--- config.mk ---
export PLATFORM = ihp-sg13g2
export DESIGN_NAME = reg_bank_reader
export DESIGN_NICKNAME = d
export VERILOG_FILES = /design/src/rtl/reg_bank_reader_pkg.sv /design/src/rtl/reader_snapshot_reg.sv /design/src/rtl/reg_bank_reader.sv
export SDC_FILE = /design/constraint.sdc
export NUM_CORES = 1
export LEC_CHECK = 0
export BUFFER_PORTS_ARGS = -buffer_cell sg13g2_buf_4
export CORE_UTILIZATION = 25
export DETAILED_ROUTE_END_ITERATION = 7
export SETUP_SLACK_MARGIN = 0.5
export SYNTH_ARGS = -nofsm -noshare
export SYNTH_HDL_FRONTEND = slang
export SYNTH_SLANG_ARGS = --single-unit
export TNS_END_PERCENT = 50
--- constraint.sdc ---
create_clock -name clk -period 1 [get_ports clk]
set_clock_uncertainty 0.1 [all_clocks]
set_input_delay 0 -clock clk [delete_from_list [all_inputs] [get_ports clk]]
set_output_delay 0 -clock clk [all_outputs]
set_load 0.02 [all_outputs]
--- src/rtl/reg_bank_reader_pkg.sv ---
// Shared definitions for the register-bank reader: default word width,
// FSM state encoding and the index-width helper.
package reg_bank_reader_pkg;

  localparam int unsigned WIDTH_DEFAULT = 8;

  typedef enum logic [1:0] {
    IDLE   = 2'b00,
    STREAM = 2'b01,
    DONE   = 2'b10
  } state_e;

  // Width of an element index; at least one bit so a 2-element bank still
  // gets a usable index.
  function automatic int unsigned idx_width(input int unsigned n);
    return (n <= 2) ? 1 : $clog2(n);
  endfunction

endpackage

--- src/rtl/reader_snapshot_reg.sv ---
// One word of snapshot storage: WIDTH-bit register with synchronous clear
// and load enable.
module reader_snapshot_reg
  import reg_bank_reader_pkg::*;
#(
  parameter int unsigned WIDTH = WIDTH_DEFAULT
) (
  input  logic             clk,
  input  logic             clear,
  input  logic             load,
  input  logic [WIDTH-1:0] d,
  output logic [WIDTH-1:0] q
);

  logic [WIDTH-1:0] data_q;
  logic [WIDTH-1:0] data_d;

  // Capture the incoming word only when loading, otherwise hold.
  always_comb begin
    data_d = data_q;
    if (load) begin
      data_d = d;
    end
  end

  // Storage register; clear wins over load.
  always_ff @(posedge clk) begin
    if (clear) begin
      data_q <= '0;
    end else begin
      data_q <= data_d;
    end
  end

  assign q = data_q;

endmodule

--- src/rtl/reg_bank_reader.sv ---
// Register-bank reader: on start (in IDLE) snapshots a flat bank of N_ELEM
// words and streams them out over valid/ready, element 0 first, followed by
// a one-cycle done pulse.
// Optional build macro READER_LAST_EN adds a 'last' output marking the final
// element while it is valid.
module reg_bank_reader
  import reg_bank_reader_pkg::*;
#(
  parameter int unsigned N_ELEM = 4,
  parameter int unsigned WIDTH  = WIDTH_DEFAULT,
  localparam int unsigned IDX_W = idx_width(N_ELEM)
) (
  input  logic                    clk,
  input  logic                    clear,
  input  logic                    start,
  input  logic [N_ELEM*WIDTH-1:0] bank_in,
  output logic [WIDTH-1:0]        d_out,
  output logic                    valid,
  input  logic                    ready,
  output logic [IDX_W-1:0]        idx,
  output logic                    busy,
  output logic                    done
`ifdef READER_LAST_EN
  ,
  output logic                    last
`endif
);

  localparam logic [IDX_W-1:0] LAST_IDX = IDX_W'(N_ELEM - 1);

  state_e           state_q, state_d;
  logic [IDX_W-1:0] idx_q, idx_d;
  logic [IDX_W-1:0] idx_inc;
  logic [WIDTH-1:0] d_out_q, d_out_d;
  logic             snap_load;
  logic [WIDTH-1:0] snap_q [N_ELEM];

  // Snapshot storage, one register per bank element.
  generate
    for (genvar gi = 0; gi < N_ELEM; gi++) begin : g_snap
      reader_snapshot_reg #(
        .WIDTH (WIDTH)
      ) u_snap (
        .clk   (clk),
        .clear (clear),
        .load  (snap_load),
        .d     (bank_in[gi*WIDTH +: WIDTH]),
        .q     (snap_q[gi])
      );
    end
  endgenerate

  // Next-state, index and data-register logic. Element 0 is taken straight
  // from bank_in at the snapshot edge so it is presented the very next
  // cycle; later elements come from the snapshot registers.
  always_comb begin
    state_d   = state_q;
    idx_d     = idx_q;
    d_out_d   = d_out_q;
    snap_load = 1'b0;
    idx_inc   = idx_q + 1'b1;
    unique case (state_q)
      IDLE: begin
        if (start) begin
          snap_load = 1'b1;
          idx_d     = '0;
          d_out_d   = bank_in[WIDTH-1:0];
          state_d   = STREAM;
        end
      end
      STREAM: begin
        if (ready) begin
          if (idx_q == LAST_IDX) begin
            idx_d   = '0;
            state_d = DONE;
          end else begin
            idx_d   = idx_inc;
            d_out_d = snap_q[idx_inc];
          end
        end
      end
      DONE: begin
        state_d = IDLE;
      end
      default: begin
        state_d = IDLE;
      end
    endcase
  end

  // State, index and output-data registers.
  always_ff @(posedge clk) begin
    if (clear) begin
      state_q <= IDLE;
      idx_q   <= '0;
      d_out_q <= '0;
    end else begin
      state_q <= state_d;
      idx_q   <= idx_d;
      d_out_q <= d_out_d;
    end
  end

  assign d_out = d_out_q;
  assign idx   = idx_q;
  assign valid = (state_q == STREAM);
  assign done  = (state_q == DONE);
  assign busy  = (state_q != IDLE);

`ifdef READER_LAST_EN
  assign last = (state_q == STREAM) && (idx_q == LAST_IDX);
`endif

endmodule

--- ihp-sg13g2_excerpts/config.mk ---
# Excerpt of ihp-sg13g2/config.mk
# A value set with ?= is a default, which the design's own settings replace.
export DONT_USE_CELLS += \
sg13g2_lgcp_1 \
sg13g2_sighold \
sg13g2_slgcp_1 \
sg13g2_dfrbp_2
export IO_PLACER_V ?= Metal2
export IO_PLACER_H ?= Metal3
export MIN_ROUTING_LAYER    ?= Metal2
export MAX_ROUTING_LAYER    ?= Metal5
--- ihp-sg13g2_excerpts/tech.lef ---
# Excerpt of ihp-sg13g2/lef/sg13g2_tech.lef
LAYER Metal2
  TYPE ROUTING ;
  DIRECTION VERTICAL ;
  PITCH 0.48 ;
  WIDTH 0.20 ;
END Metal2
LAYER Metal3
  TYPE ROUTING ;
  DIRECTION HORIZONTAL ;
  PITCH 0.42 ;
  WIDTH 0.20 ;
END Metal3
LAYER Metal4
  TYPE ROUTING ;
  DIRECTION VERTICAL ;
  PITCH 0.48 ;
  WIDTH 0.20 ;
END Metal4
LAYER Metal5
  TYPE ROUTING ;
  DIRECTION HORIZONTAL ;
  PITCH 0.42 ;
  WIDTH 0.20 ;
END Metal5
# Excerpt of ihp-sg13g2/lef/sg13g2_stdcell.lef
SITE CoreSite
  CLASS CORE ;
  SIZE 0.48 BY 3.78 ;
END CoreSite
--- ihp-sg13g2_excerpts/setRC.tcl ---
# Excerpt of ihp-sg13g2/setRC.tcl
# kohm/um and pF/um, for estimates until the routed wires are extracted.
set_layer_rc -layer Metal2 -resistance 2.53519E-03 -capacitance 1.69121E-04
set_layer_rc -layer Metal3 -resistance 1.54329E-03 -capacitance 1.82832E-04
set_layer_rc -layer Metal4 -resistance 6.31424E-04 -capacitance 1.66454E-04
set_layer_rc -layer Metal5 -resistance 6.84051E-04 -capacitance 8.57431E-05
set_wire_rc -signal -resistance 2.07259E-03 -capacitance 1.73072E-04
set_wire_rc -clock -resistance 2.48603E-03 -capacitance 1.44812E-04
--- ihp-sg13g2_excerpts/cells.lib ---
/* Excerpt of the cell library that the flow read, with its values unchanged. It holds, for a
   selection of cell families, the type with the most total area after synthesis of the first run.
   It also covers part of the worst setup path after synthesis of the first run. Some of that path's
   arcs have their delay table, in full. Other cells, attributes and tables are omitted. */
/* ihp-sg13g2/lib/sg13g2_stdcell_typ_1p20V_25C.lib */
library (sg13g2_stdcell_typ_1p20V_25C) {
  delay_model : table_lookup;
  capacitive_load_unit (1,pf);
  leakage_power_unit : "1pW";
  time_unit : "1ns";
  voltage_unit : "1V";
  nom_temperature : 25;
  nom_voltage : 1.2;
  operating_conditions (sg13g2_stdcell_typ_1p20V_25C) {
    process : 1;
    temperature : 25;
    voltage : 1.2;
  }
  lu_table_template (TIMING_DELAY_7x7ds1) {
    variable_1 : input_net_transition;
    variable_2 : total_output_net_capacitance;
  }
  cell (sg13g2_a21oi_1) {
    area : 9.072;
    cell_leakage_power : 114.477;
    pin (Y) {
      direction : "output";
      function : "!((A1*A2)+B1)";
    }
    pin (A1) {
      direction : "input";
      capacitance : 0.00301392;
    }
    pin (A2) {
      direction : "input";
      capacitance : 0.00304949;
    }
    pin (B1) {
      direction : "input";
      capacitance : 0.00287829;
    }
  }
  cell (sg13g2_and2_1) {
    area : 9.072;
    pin (X) {
      direction : "output";
      function : "(A*B)";
      timing () {
        related_pin : "A";
        timing_sense : positive_unate;
        timing_type : combinational;
        cell_fall (TIMING_DELAY_7x7ds1) {
          index_1 ("0.0186, 0.0966, 0.174, 0.3294, 0.6408, 1.263, 2.5074");
          index_2 ("0.001, 0.0234, 0.039, 0.0648, 0.108, 0.18, 0.3");
          values ( \
            "0.0563805, 0.112298, 0.147222, 0.204624, 0.300712, 0.460432, 0.726591", \
            "0.0899375, 0.147249, 0.182314, 0.239771, 0.335786, 0.49548, 0.761665", \
            "0.110853, 0.169767, 0.205039, 0.262522, 0.358589, 0.518246, 0.784509", \
            "0.140165, 0.202738, 0.237988, 0.295713, 0.391837, 0.551474, 0.817923", \
            "0.17905, 0.249424, 0.284744, 0.342241, 0.438109, 0.597907, 0.863936", \
            "0.227488, 0.309959, 0.347951, 0.405457, 0.50094, 0.660734, 0.925887", \
            "0.285461, 0.388652, 0.430163, 0.490395, 0.588358, 0.747735, 1.01289" \
          );
        }
      }
    }
    pin (A) {
      direction : "input";
      capacitance : 0.00254256;
    }
    pin (B) {
      direction : "input";
      capacitance : 0.00253612;
    }
  }
  cell (sg13g2_dfrbpq_1) {
    area : 48.9888;
    cell_leakage_power : 510.516;
    pin (Q) {
      direction : "output";
      function : "IQ";
      timing () {
        related_pin : "CLK";
        timing_sense : non_unate;
        timing_type : rising_edge;
        cell_fall (TIMING_DELAY_7x7ds1) {
          index_1 ("0.0186, 0.0966, 0.174, 0.3294, 0.6408, 1.263, 2.5074");
          index_2 ("0.001, 0.0234, 0.039, 0.0648, 0.108, 0.18, 0.3");
          values ( \
            "0.154285, 0.209118, 0.243731, 0.300859, 0.396453, 0.555453, 0.820278", \
            "0.191894, 0.246853, 0.281603, 0.338701, 0.434144, 0.593605, 0.857955", \
            "0.217177, 0.272107, 0.306819, 0.363899, 0.459339, 0.618299, 0.883161", \
            "0.253708, 0.308658, 0.343414, 0.400468, 0.495945, 0.654813, 0.919667", \
            "0.304544, 0.359502, 0.394272, 0.451322, 0.546755, 0.705678, 0.97054", \
            "0.373717, 0.428682, 0.463415, 0.520528, 0.615938, 0.774976, 1.03977", \
            "0.460282, 0.51517, 0.549932, 0.607023, 0.702482, 0.861511, 1.12629" \
          );
        }
      }
    }
    pin (CLK) {
      direction : "input";
      capacitance : 0.00276968;
    }
    pin (D) {
      direction : "input";
      capacitance : 0.00141962;
    }
    pin (RESET_B) {
      direction : "input";
      capacitance : 0.00508666;
    }
    ff (IQ,IQN) {
      clear : "RESET_B'";
      clocked_on : "CLK";
      next_state : "D";
    }
  }
  cell (sg13g2_mux2_1) {
    area : 18.144;
    cell_leakage_power : 246.339;
    pin (X) {
      direction : "output";
      function : "(!S*A0)+(S*A1)";
    }
    pin (A0) {
      direction : "input";
      capacitance : 0.00278055;
    }
    pin (A1) {
      direction : "input";
      capacitance : 0.00288461;
    }
    pin (S) {
      direction : "input";
      capacitance : 0.00505031;
    }
  }
  cell (sg13g2_nand2_1) {
    area : 7.2576;
    cell_leakage_power : 81.2456;
    pin (Y) {
      direction : "output";
      function : "!(A*B)";
    }
    pin (A) {
      direction : "input";
      capacitance : 0.00288593;
    }
    pin (B) {
      direction : "input";
      capacitance : 0.00297812;
    }
  }
  cell (sg13g2_nor2b_2) {
    area : 12.7008;
    pin (Y) {
      direction : "output";
      function : "!(A+!B_N)";
      timing () {
        related_pin : "B_N";
        timing_sense : positive_unate;
        timing_type : combinational;
        cell_rise (TIMING_DELAY_7x7ds1) {
          index_1 ("0.0186, 0.0966, 0.174, 0.3294, 0.6408, 1.263, 2.5074");
          index_2 ("0.001, 0.0468, 0.078, 0.1296, 0.216, 0.36, 0.6");
          values ( \
            "0.0785573, 0.213982, 0.30378, 0.452294, 0.700361, 1.11411, 1.80351", \
            "0.116584, 0.252127, 0.34221, 0.490906, 0.739416, 1.15316, 1.84362", \
            "0.14183, 0.278166, 0.368214, 0.51686, 0.765546, 1.17908, 1.86885", \
            "0.178896, 0.316831, 0.406917, 0.555457, 0.803968, 1.21797, 1.90772", \
            "0.230183, 0.372619, 0.462722, 0.611102, 0.859727, 1.27363, 1.96328", \
            "0.299348, 0.451771, 0.541562, 0.690273, 0.938432, 1.35275, 2.04218", \
            "0.39223, 0.563752, 0.653312, 0.801278, 1.05065, 1.46385, 2.15312" \
          );
        }
      }
    }
    pin (A) {
      direction : "input";
      capacitance : 0.00567165;
    }
    pin (B_N) {
      direction : "input";
      capacitance : 0.00268047;
    }
  }
}
**The excerpt's cells in the synthesized netlist of the first run**

Cells by type:

| cell | number | area of all instances (um2) |
|---|---|---|
| dfrbpq_1 | 44 | 2155.5 |
| nand2_1 | 77 | 558.8 |
| a21oi_1 | 59 | 535.2 |
| mux2_1 | 8 | 145.2 |
| and2_1 | 2 | 18.1 |
| nor2b_2 | 1 | 12.7 |
| types not in the excerpt (17) | 69 | 742.1 |
| all cells | 260 | 4167.6 |

**Cell delays on the worst setup path before layout of the first run**

Ideal clock, no wire load.

- Path kind: reg2reg
- Clock arrival at the launching flip-flop: 0.0000 ns

Arc by arc:

| cell | arc | transitions | input transition (ns) | output load (pF) | cell delay (ns) | arrival at the output (ns) |
|---|---|---|---|---|---|---|
| dfrbpq_1 | CLK->Q | rise->fall | 0.0000 | 0.0372 | 0.2307 | 0.2307 |
| and2_1 | A->X | fall->fall | 0.1197 | 0.0061 | 0.1094 | 0.3401 |
| o21ai_1 | A1->Y | fall->rise | 0.0328 | 0.0039 | 0.0921 | 0.4323 |
| buf_4 | A->X | rise->rise | 0.0782 | 0.0310 | 0.1274 | 0.5597 |
| nor2b_2 | B_N->Y | rise->rise | 0.0495 | 0.0239 | 0.1613 | 0.7210 |
| a21oi_1 | A1->Y | rise->fall | 0.1157 | 0.0014 | 0.0753 | 0.7963 |

- Arrival time: 0.7963 ns
- Required time: 0.7725 ns
- Slack: -0.0238 ns

==> results of run 1 <==
[worst reg2reg max path: cells and delay by family (launching register included)]
family	cells	stage delay, ps
compound gates	3	270
flops	1	220
simple gates	1	150
buf+inv	2	140
[final cells by class]
cell class | instances | area (µm²)
clock buffers | 12 | 152
clock inverters | 4 | 21.8
fillers | 989 | 9600
inverters | 11 | 78.0
multi-input cells | 185 | 2010
flip-flops and latches | 44 | 2180
tie cells | 44 | 319
repair buffers | 96 | 1690
[flip-flops by register name, summed over array words and instances (netlist names)]
signal and count:
g_snap.u_snap.q 32, idx 2, d_out 8, state_q 2
[metrics by stage]
| step | total power, W | TNS, ps | instance area [µm²] | instances |
|---|---|---|---|---|
| floorplan | 0.00285 | 0 | 4490 | 303 |
| finish | 0.00407 | -0.896 | 6450 | 396 |
| global route | 0.00422 | -1400 | 6450 | 396 |
| detailed placement | 0.00307 | -186 | 5300 | 367 |
| global placement | 0.00306 | -28.6 | 5300 | 367 |
| CTS | 0.00395 | 0 | 5910 | 391 |
[per-layer routing]
metal,GRT usage (%),wire (µm),vias up,share of wire (%)
Metal1,-,-,1132,-
Metal2,11.3,5020,879,55
Metal3,7.50,4000,10,44
Metal4,0,60,0,0.66
Metal5,0,0,-,0
[power breakdown]
| group | switching (W) | internal (W) |
|---|---|---|
| Combinational | 0.000306 | 0.000400 |
| Clock | 0.000411 | 0.000376 |
| Sequential | 0.0000536 | 0.00252 |
[synth_stat cells]
cell	instances
or2_1	1
mux2_1	8
buf_1	5
dfrbpq_1	44
o21ai_1	10
nand3b_1	2
inv_1	11
buf_2	3
nor3_1	1
buf_8	6
nand2b_1	10
a21oi_1	59
nand4_1	1
nor2b_2	1
nor2_1	2
buf_4	5
tiehi	1
nand2_1	77
a22oi_1	1
a221oi_1	8
and2_1	2
nor2b_1	1
nor2_2	1
[cell families (layout without fill, tap and decap cells)]
kind of cell           Yosys count  in the layout  synth area share (%)
and+or+nand+nor                 99             99                  18.5
DFF                             44             44                  51.7
buffers and inverters           30            123                  8.10
AOI/OAI and AO/OA               78             78                  18.1
other                            1             44                 0.174
muxes                            8              8                  3.48
[repair_timing]
item | 4_1_cts | 5_1_grt
endpoints found under the hold margin | 44 | 44
setup buffers | 8 | 5
setup endpoints to repair | 57 | 57
pin swaps | 38 | 24
resized for setup | 61 | 74
[worst paths after layout]
check,depth (start not counted),slack [ps],startpoint,to
setup / recovery,6,-0.9,state_q[1],idx[1]
hold / removal,3,-170,bank_in[14],g_snap[1].u_snap.q[6]
setup reg to reg,6,-0.9,state_q[1],idx[1]
hold reg to reg,2,200,g_snap[0].u_snap.q[3],g_snap[0].u_snap.q[3]
==> results by group, run 1 <==
Synth
  • Ys Warns: 1
  • Mapped Avg Cell Area: 16.0 µm²
  • Leading post-synthesis cells by cell area: dfrbpq_1, nand2_1, a21oi_1
  • Synthesized instance count: 260
  • Synth cell types: 23
  • Area leader, netlist: dfrbpq_1
  • Post-Syn Area: 4170 µm²
  • Post-synth top area share: 51.7%
  • Register area share after synthesis: 51.7%
  • Register bit total from synthesis: 44

Critical path
  • Critical path cell sequence: nand2b_2, buf_8, inv_8, a22oi_1, o21ai_1, a21oi_1
  • Arr. time, crit path: between 1000 and 1500 ps
  • Critical Path Max Stage Delay: about 220 ps
  • CP required: 1010 ps
  • Family with the most delay on the worst path: compound AO/OA/AOI/OAI gates
  • CP max FO: 5
  • WS Path Type: reg -> reg
  • Crit. End Element: flip-flop
  • Buf/Inv on CP: 2
  • Type of origin of the critical path: flip-flop
  • Cell at the slowest stage of the critical path: dfrbpq_2

GRT
  • First-pass GRT wire length: 13600 µm
  • Global-route usage over all layers: 4.61%
  • Initial antenna violation count: 0
  • Pin count of the biggest net entering global routing: 9
  • Global route total overflow: 0
  • Number of global-route vias before repair: 2144

STA
  • Max-fanout violation count: 0
  • Final worst slack: -0.896 ps
  • Final setup vio count: 1
  • Fin. max-slew vios: 0
  • Hold Slack: -171 ps
  • Count of final hold-check violations: 44
  • Fmax: 999 MHz
  • RSZ-0062 raised after global routing: yes
  • Tmin final: approximately 1000 ps
  • Relative slew slack: 91.1%
  • Worst-Margin Slew: 224 ps
  • Final period util: 100%

Place
  • HPWL after detailed placement: a little under 7000 µm
  • Gpl congestion: 0.475
  • Pre-CTS WS: -26.5 ps
  • Buffers on Ports: 48

Floorplan
  • Die height: 164 µm
  • Core Footprint: 16000 µm²
  • Die area: 26900 µm²
  • Die W: between 150 and 200 µm
  • Initial Util: 26.0%
  • I/O Pins: 49
  • N_taps: 0
  • Num rows: 33

Clocking
  • H-tree lvl count: 3
  • Reg clk slew, reported paths: 50 ps
  • Longest Clk Path Bufs: 2
  • Clk Latency, worst-skew pair: 230 ps
  • CTS tree: done
  • Clock sink total: 44
  • Root Buffer: buf_4
  • CTS Buf Count: 9

Final layout
  • Syn-to-layout area delta: 54.7%
  • Share of layout cells above drive strength 1: 46.2%
  • Most frequent cells in the layout: buf_4, nand2_2, tiehi
  • Most common cell after layout, fill and taps aside: buf_4
  • Nets: 427
  • Core Util, Final: 40.2%
  • Ant. Diodes: 0

Power
  • Pwr/cell area: 631 nW/µm²
  • Leakage: 653 nW
  • Maximum VDD drop: between 2 and 3 mV

Worst hold path
  • HP Class: in -> reg

Routing
  • Detailed-route DRC error count: 0
  • Final ANT Viol Nets: 0
  • Routed vias: approximately 2000
  • Wirelength per Cell: roughly 23 µm
  • Vias per cell: 5.10
  • DRT Pass-1 Iters: 4
  • Starting DRT DRC Count: between 100 and 150
  • Wirelength, routed: just over 9000 µm

Run status
  • Status: finished, violations left
  • Violated checks: hold timing, setup timing

Job
  • Max Cap Viol: 0
Note: power is estimated with default switching activity, not from simulation.
==> inputs of run 2 (changes only) <==
ABC_AREA = 1   (was unset)
CORE_MARGIN = 22   (was unset)
PLACE_DENSITY_LB_ADDON = 0.1   (was unset)
==> run 2 against run 1 <==
Core utilization decreased by 1.0 points. Sequential power increased by 2%. Sequential cell count did not move. Maximum frequency fell by 5.3%. Die area grew 12%. Global-route usage hardly changed. Worst setup slack worse by 56 ps. Critical endpoint is now g_snap[3].u_snap.q[5]. Synthesized cell count up 11%. Sequential share of layout area decreased by 0.44 points. Largest power group unchanged. Cell count is 13% higher. Worst hold slack better by 25 ps. The flow still finishes with violations (hold timing, setup timing).
==> results by group, run 2 <==
Final layout
  • Final instance area: 6520 µm² (was 6450 µm²)
  • Most common cell after layout, fill and taps aside: buf_4 (unchanged)
  • Ant. Diodes: 0 (unchanged)
  • Most frequent cells in the layout: buf_4, tiehi, buf_1 (was buf_4, nand2_2, tiehi)
  • Nets: 480 (was 427)
  • Syn-to-layout area delta: 54.8% (was 54.7%)
  • Largest register FFs: 32 (unchanged)
  • Share of layout cells above drive strength 1: 31.6% (was 46.2%)
  • Core Util, Final: 39.2% (was 40.2%)

Clocking
  • Reg clk slew, reported paths: 50 ps (about the same)
  • Clk Latency, worst-skew pair: 240 ps (was 230 ps)
  • Root Buffer: buf_4 (unchanged)
  • CTS Buf Count: 9 (unchanged)
  • Clock sink total: 44 (unchanged)
  • H-tree lvl count: 3 (unchanged)
  • Longest Clk Path Bufs: 2 (unchanged)
  • CTS tree: done (unchanged)

Routing
  • Vias per cell: 4.80 (was 5.10)
  • Wirelength per Cell: 22.2 µm (was 22.9 µm)
  • Final ANT Viol Nets: 0 (unchanged)
  • Routed vias: 2155 (was 2021)
  • DRT Pass-1 Iters: 4 (unchanged)
  • Wirelength, routed: 9980 µm (was 9080 µm)
  • Starting DRT DRC Count: 58 (was 123)
  • Detailed-route DRC error count: 0 (unchanged)

STA
  • RSZ-0062 raised after global routing: yes (unchanged)
  • Fin. max-slew vios: 0 (unchanged)
  • Final worst slack: -57.3 ps (was -0.896 ps)
  • Relative slew slack: 93.0% (was 91.1%)
  • Tmin final: 1060 ps (was 1000 ps)
  • Hold Slack: -146 ps (was -171 ps)
  • Fmax: 946 MHz (was 999 MHz)
  • Final period util: 106% (was 100%)
  • Worst-Margin Slew: 176 ps (was 224 ps)
  • Max-fanout violation count: 0 (unchanged)
  • TNS Setup: -613 ps (was -0.896 ps)
  • Count of final hold-check violations: 39 (was 44)
  • Final setup vio count: 19 (was 1)

Place
  • Cell Area, Placed: 5510 µm² (was 5300 µm²)
  • Buffers on Ports: 48 (unchanged)
  • Gpl congestion: 0.512 (was 0.475)
  • HPWL after detailed placement: 7990 µm (was 6880 µm)

Critical path
  • CP max FO: 8 (was 5)
  • WS Path Type: reg -> reg (unchanged)
  • CP Depth: 7 (was 6)
  • Critical path cell sequence: nor2_2, nand2_2, buf_8, buf_1, buf_4, buf_2, a21oi_2 (was nand2b_2, buf_8, inv_8, a22oi_1, o21ai_1, a21oi_1)
  • Critical Path Max Stage Delay: 220 ps (about the same)
  • Buf/Inv on CP: 4 (was 2)
  • Type of origin of the critical path: flip-flop (unchanged)
  • Crit. End Element: flip-flop (unchanged)
  • Cell at the slowest stage of the critical path: dfrbpq_2 (unchanged)
  • Worst Reg-to-Reg Cells: 7 (was 6)
  • Arr. time, crit path: 1070 ps (was 1010 ps)
  • CP required: 1020 ps (was 1010 ps)
  • Family with the most delay on the worst path: buffers and inverters (was compound AO/OA/AOI/OAI gates)

Job
  • Max Cap Viol: 0 (unchanged)

Floorplan
  • Num rows: 34 (was 33)
  • Initial Util: 25.3% (was 26.0%)
  • N_taps: 0 (unchanged)
  • Die area: 30200 µm² (was 26900 µm²)
  • Die height: 174 µm (was 164 µm)
  • Die W: 174 µm (was 164 µm)
  • Core Footprint: 16700 µm² (was 16000 µm²)
  • I/O Pins: 49 (unchanged)

Synth
  • Synth cell types: 19 (was 23)
  • Ys Warns: 1 (unchanged)
  • Main flop type after synthesis: dfrbpq_1 (unchanged)
  • Post-Syn Area: 4210 µm² (was 4170 µm²)
  • Mapped Avg Cell Area: 14.6 µm² (was 16.0 µm²)
  • Most instantiated library cell after synthesis: dfrbpq_1 (was nand2_1)
  • Register bit total from synthesis: 44 (unchanged)
  • Leading post-synthesis cells by cell area: dfrbpq_1, a21oi_1, o21ai_1 (was dfrbpq_1, nand2_1, a21oi_1)
  • Area leader, netlist: dfrbpq_1 (unchanged)
  • Synth cell count leaders: dfrbpq_1, a21oi_1, inv_1, o21ai_1, nand3_1 (was nand2_1, a21oi_1, dfrbpq_1, inv_1)
  • Register area share after synthesis: 51.2% (was 51.7%)
  • Post-synth top area share: 51.2% (was 51.7%)
  • Synthesized instance count: 289 (was 260)

Worst hold path
  • HP Class: in -> reg (unchanged)
  • Min-Delay Path Depth: 3 (unchanged)

Power
  • Leakage: 673 nW (was 653 nW)
  • Maximum VDD drop: 8.00 mV (was 2.75 mV)
  • Pwr/cell area: 642 nW/µm² (was 631 nW/µm²)
  • Design Power: 0.00419 W (was 0.00407 W)

GRT
  • Number of global-route vias before repair: 2304 (was 2144)
  • Global route total overflow: 0 (unchanged)
  • Pin count of the biggest net entering global routing: 9 (unchanged)
  • First-pass GRT wire length: 15200 µm (was 13600 µm)
  • Initial antenna violation count: 0 (unchanged)
  • Global-route usage over all layers: 4.61% (about the same)

Run status
  • Status: finished, violations left (unchanged)
  • Violated checks: hold timing, setup timing (unchanged)
==> run 2: metrics by stage <==
| step | hold WS (ps) | instances | worst slack, ps |
|---|---|---|---|
| 6_report | -146 | 449 | -57.3 |
| 5_1_grt | -171 | 449 | -131 |
| 4_1_cts | -159 | 445 | -60.5 |
| 3_5_place_dp | 106 | 416 | -269 |
| 3_3_place_gp | 102 | 414 | -35.6 |
| 2_1_floorplan | 28.6 | 332 | 58.7 |
==> run 2: final cells by class <==
type                            instances  area (µm²)
Clock inverter                          4        21.8
Timing Repair Buffer                  118        1870
Multi-Input combinational cell        188        1750
Tie cell                               44         319
Sequential cell                        44        2170
Inverter                               39         230
Clock buffer                           12         152
Fill cell                            1097       10100
==> run 2: cell families after synthesis <==
family                 count (synthesis)  share of synthesized area, %
and+or+nand+nor                      114                          23.0
AOI/OAI and AO/OA                     74                          15.9
buffers and inverters                 56                          9.74
DFF                                   44                          51.2
other                                  1                         0.172
==> run 2: final timing paths <==
| check | start | endpoint | slack, ps |
|---|---|---|---|
| hold / removal | bank_in[13] | g_snap[1].u_snap.q[5] | -150 |
| setup reg to reg | state_q[0] | g_snap[3].u_snap.q[5] | -60 |
| setup / recovery | state_q[0] | g_snap[3].u_snap.q[5] | -60 |
| hold reg to reg | g_snap[0].u_snap.q[2] | g_snap[0].u_snap.q[2] | 190 |
==> run 2: tightest hold or removal path: cells and delay by family <==
| kind | cells | cell delay, ps |
|---|---|---|
| AO/OA/AOI/OAI | 2 | 110 |
| buffers and inverters | 1 | 60 |
==> run 2: where the power goes <==
group          internal [W]  total (W)  switching, W
combinational      0.000438   0.000761      0.000323
clock              0.000377   0.000819      0.000442
sequential          0.00255    0.00261     0.0000626
==> run 2: timing repair <==
action	CTS	global route
hold endpoints to repair	43	42
setup endpoints to repair	57	57
resized for setup	64	31
pin swaps	19	14
setup buffers	13	4
==> run 2: layer usage <==
layer   wire [µm]  vias up  global-route usage (%)
Metal5          0        -                       0
Metal4         23        0                       0
Metal3       4070       11                    6.92
Metal2       5890      902                    12.1
Metal1          -     1242                       -
==> inputs of run 3 (changes only) <==
--- a/config.mk
+++ b/config.mk
@@ -9,2 +9,4 @@
 export BUFFER_PORTS_ARGS = -buffer_cell sg13g2_buf_4
+export CELL_PAD_IN_SITES_DETAIL_PLACEMENT = 0
+export CELL_PAD_IN_SITES_GLOBAL_PLACEMENT = 2
 export CORE_MARGIN = 22
@@ -12,2 +14,3 @@
 export DETAILED_ROUTE_END_ITERATION = 7
+export MAX_ROUTING_LAYER = Metal4
 export PLACE_DENSITY_LB_ADDON = 0.1
==> constraint.sdc (replaced) <==
create_clock -name clk -period 1 [get_ports clk]
set_clock_uncertainty 0.1 [all_clocks]
set_input_delay 0.3 -clock clk [delete_from_list [all_inputs] [get_ports clk]]
set_output_delay 0.3 -clock clk [all_outputs]
set_load 0.02 [all_outputs]
==> run 3 against run 2 <==
The flow finishes with violations (setup timing). Clock-buffer cell count unchanged. Power fell by 0.66%. First-iteration DRC count decreased by 29%. Cell count is the same. Maximum frequency fell by 11%. Via count down 0.37%. Combinational power decreased by 0.5%. Sequential power about the same. Critical endpoint is now state_q[0].
==> results by group, run 3 (synthesis gave the netlist of run 2 again) <==
Run status
  • Status: finished, violations left (unchanged)
  • Violated checks: setup timing (was hold timing, setup timing)

Floorplan
  • I/O Pins: 49 (unchanged)
  • Die area: 30200 µm² (unchanged)
  • Initial Util: 25.3% (unchanged)
  • N_taps: 0 (unchanged)
  • Die W: 174 µm (unchanged)
  • Num rows: 34 (unchanged)
  • Core Footprint: 16700 µm² (unchanged)
  • Die height: 174 µm (unchanged)

GRT
  • Initial antenna violation count: 0 (unchanged)
  • Global-route usage over all layers: 6.55% (was 4.61%)
  • Global route total overflow: 0 (unchanged)
  • First-pass GRT wire length: 15500 µm (was 15200 µm)
  • Pin count of the biggest net entering global routing: 9 (unchanged)
  • Number of global-route vias before repair: 2331 (was 2304)

Place
  • Cell Area, Placed: 5650 µm² (was 5510 µm²)
  • Pre-CTS WS: -212 ps (was -269 ps)
  • Gpl congestion: 0.610 (was 0.512)
  • Placed Cells: 413 (was 416)
  • Buffers on Ports: 48 (unchanged)
  • HPWL after detailed placement: 8260 µm (was 7990 µm)

Job
  • Max Cap Viol: 0 (unchanged)

Routing
  • Routed vias: 2147 (was 2155)
  • Final ANT Viol Nets: 0 (unchanged)
  • Vias per cell: 4.78 (was 4.80)
  • Wirelength, routed: 10200 µm (was 9980 µm)
  • Wirelength per Cell: 22.8 µm (was 22.2 µm)
  • Detailed-route DRC error count: 0 (unchanged)
  • Starting DRT DRC Count: 41 (was 58)
  • DRT Pass-1 Iters: 4 (unchanged)

Critical path
  • Type of origin of the critical path: flip-flop (unchanged)
  • Most common cell on crit path: buf_1
  • Crit. End Element: flip-flop (unchanged)
  • CP required: 1010 ps (was 1020 ps)
  • FF-to-FF Start: state_q[1] (was state_q[0])
  • Reg2reg setup slack: -190 ps (was -60 ps)
  • Reg2reg end: state_q[0] (was g_snap[3].u_snap.q[5])
  • CP max FO: 2 (was 8)
  • Worst Reg-to-Reg Cells: 12 (was 7)
  • Cell at the slowest stage of the critical path: dfrbpq_1 (was dfrbpq_2)
  • Critical path cell sequence: buf_1, nor2_2, buf_2, buf_1, buf_1, buf_1, buf_1, buf_1, nand2b_1, o21ai_1, o21ai_1, a21oi_1 (was nor2_2, nand2_2, buf_8, buf_1, buf_4, buf_2, a21oi_2)
  • Critical Path Max Stage Delay: 190 ps (was 220 ps)
  • WS Path Type: reg -> reg (unchanged)
  • Arr. time, crit path: 1200 ps (was 1070 ps)

Final layout
  • Nets: 480 (unchanged)
  • Final Non-Filler Cells: 449 (unchanged)
  • Most common cell after layout, fill and taps aside: buf_4 (unchanged)
  • Largest register FFs: 32 (unchanged)
  • Share of layout cells above drive strength 1: 28.5% (was 31.6%)
  • Ant. Diodes: 0 (unchanged)
  • Final instance area: 6460 µm² (was 6520 µm²)
  • Syn-to-layout area delta: 53.4% (was 54.8%)
  • Most frequent cells in the layout: buf_4, tiehi, buf_1 (unchanged)

STA
  • Relative slew slack: 92.0% (was 93.0%)
  • Final setup vio count: 47 (was 19)
  • Hold Slack: 126 ps (was -146 ps)
  • Tmin final: 1190 ps (was 1060 ps)
  • Worst-Margin Slew: 200 ps (was 176 ps)
  • Final period util: 119% (was 106%)
  • Fin. max-slew vios: 0 (unchanged)
  • Fmax: 842 MHz (was 946 MHz)
  • Max-fanout violation count: 0 (unchanged)
  • Count of final hold-check violations: 0 (was 39)
  • Final worst slack: -188 ps (was -57.3 ps)
  • RSZ-0062 raised after global routing: yes (unchanged)
  • TNS Setup: -4630 ps (was -613 ps)

Power
  • Pwr/cell area: 644 nW/µm² (was 642 nW/µm²)
  • Leakage: 677 nW (was 673 nW)
  • Maximum VDD drop: 14.3 mV (was 8.00 mV)

Clocking
  • CTS tree: done (unchanged)
  • CTS Buf Count: 9 (unchanged)
  • H-tree lvl count: 3 (unchanged)
  • Clock sink total: 44 (unchanged)
  • Root Buffer: buf_4 (unchanged)
  • Reg clk slew, reported paths: 50 ps (about the same)
  • Hold buffers post-CTS: 0
  • Clk Latency, worst-skew pair: 230 ps (was 240 ps)
  • Longest Clk Path Bufs: 2 (unchanged)

Worst hold path
  • HP Class: in -> reg (unchanged)
  • Worst Hold End: d_out[4] (was g_snap[1].u_snap.q[5])
  • Min-Delay Path Depth: 2 (was 3)
  • Min-delay src: clear (was bank_in[13])
run 3: cell count changes in the layout (fill, tap and decap cells not counted), moves of 4 or more:
cell | previous run | this run
nor2b_1 | 8 | 12
a21oi_1 | 33 | 38
a21oi_2 | 6 | 1
nand2_2 | 14 | 7
nor2b_2 | 7 | 3
nand2_1 | 17 | 24
run 3: routing by layer:
layer | wire length [µm] | vias to the layer above | GRT usage, %
Metal5 | 0 | - | -
Metal4 | 107 | 0 | 0
Metal3 | 4430 | 13 | 7.51
Metal2 | 5690 | 888 | 11.8
Metal1 | - | 1246 | -
run 3: through the flow:
stage,total power (W),utilization [%]
6_report,0.00416,38.8
5_1_grt,0.00435,38.8
4_1_cts,0.00411,36.4
3_5_place_dp,0.00322,33.9
3_3_place_gp,0.00322,33.9
2_1_floorplan,0.00294,-
run 3: worst max-delay path by stage:
stage | slack (ps) | cells past startpoint | start | to
2_1_floorplan | 20 | 7 | ready | d_out[0]
3_3_place_gp | -210 | 8 | ready | d_out[3]
3_5_place_dp | -210 | 8 | ready | d_out[7]
4_1_cts | -180 | 5 | state_q[1] | valid
5_1_grt | -310 | 12 | state_q[1] | state_q[0]
6_report | -190 | 12 | state_q[1] | state_q[0]
run 3: final cells by class:
cell class,count,area [µm²]
Clock inverter,4,21.8
Timing Repair Buffer,118,1880
Clock buffer,12,152
Multi-Input combinational cell,188,1690
Fill cell,1104,10200
Sequential cell,44,2170
Inverter,39,230
Tie cell,44,319
run 3: worst max-delay path, delay by kind of cell, from the launching register on:
| kind | cells | cell delay, ps |
|---|---|---|
| buf+inv | 7 | 460 |
| flops | 1 | 190 |
| compound gates | 3 | 190 |
| simple gates | 2 | 120 |
run 3: power by group:
| group | switching, W | total [W] | internal, W |
|---|---|---|---|
| registers | 0.0000570 | 0.00260 | 0.00255 |
| logic | 0.000325 | 0.000757 | 0.000432 |
| clock network | 0.000421 | 0.000799 | 0.000377 |
run 3: what timing repair did:
item,4_1_cts,5_1_grt
setup buffers,9,11
resized for setup,31,32
pin swaps,1,16
setup endpoints to repair,57,57
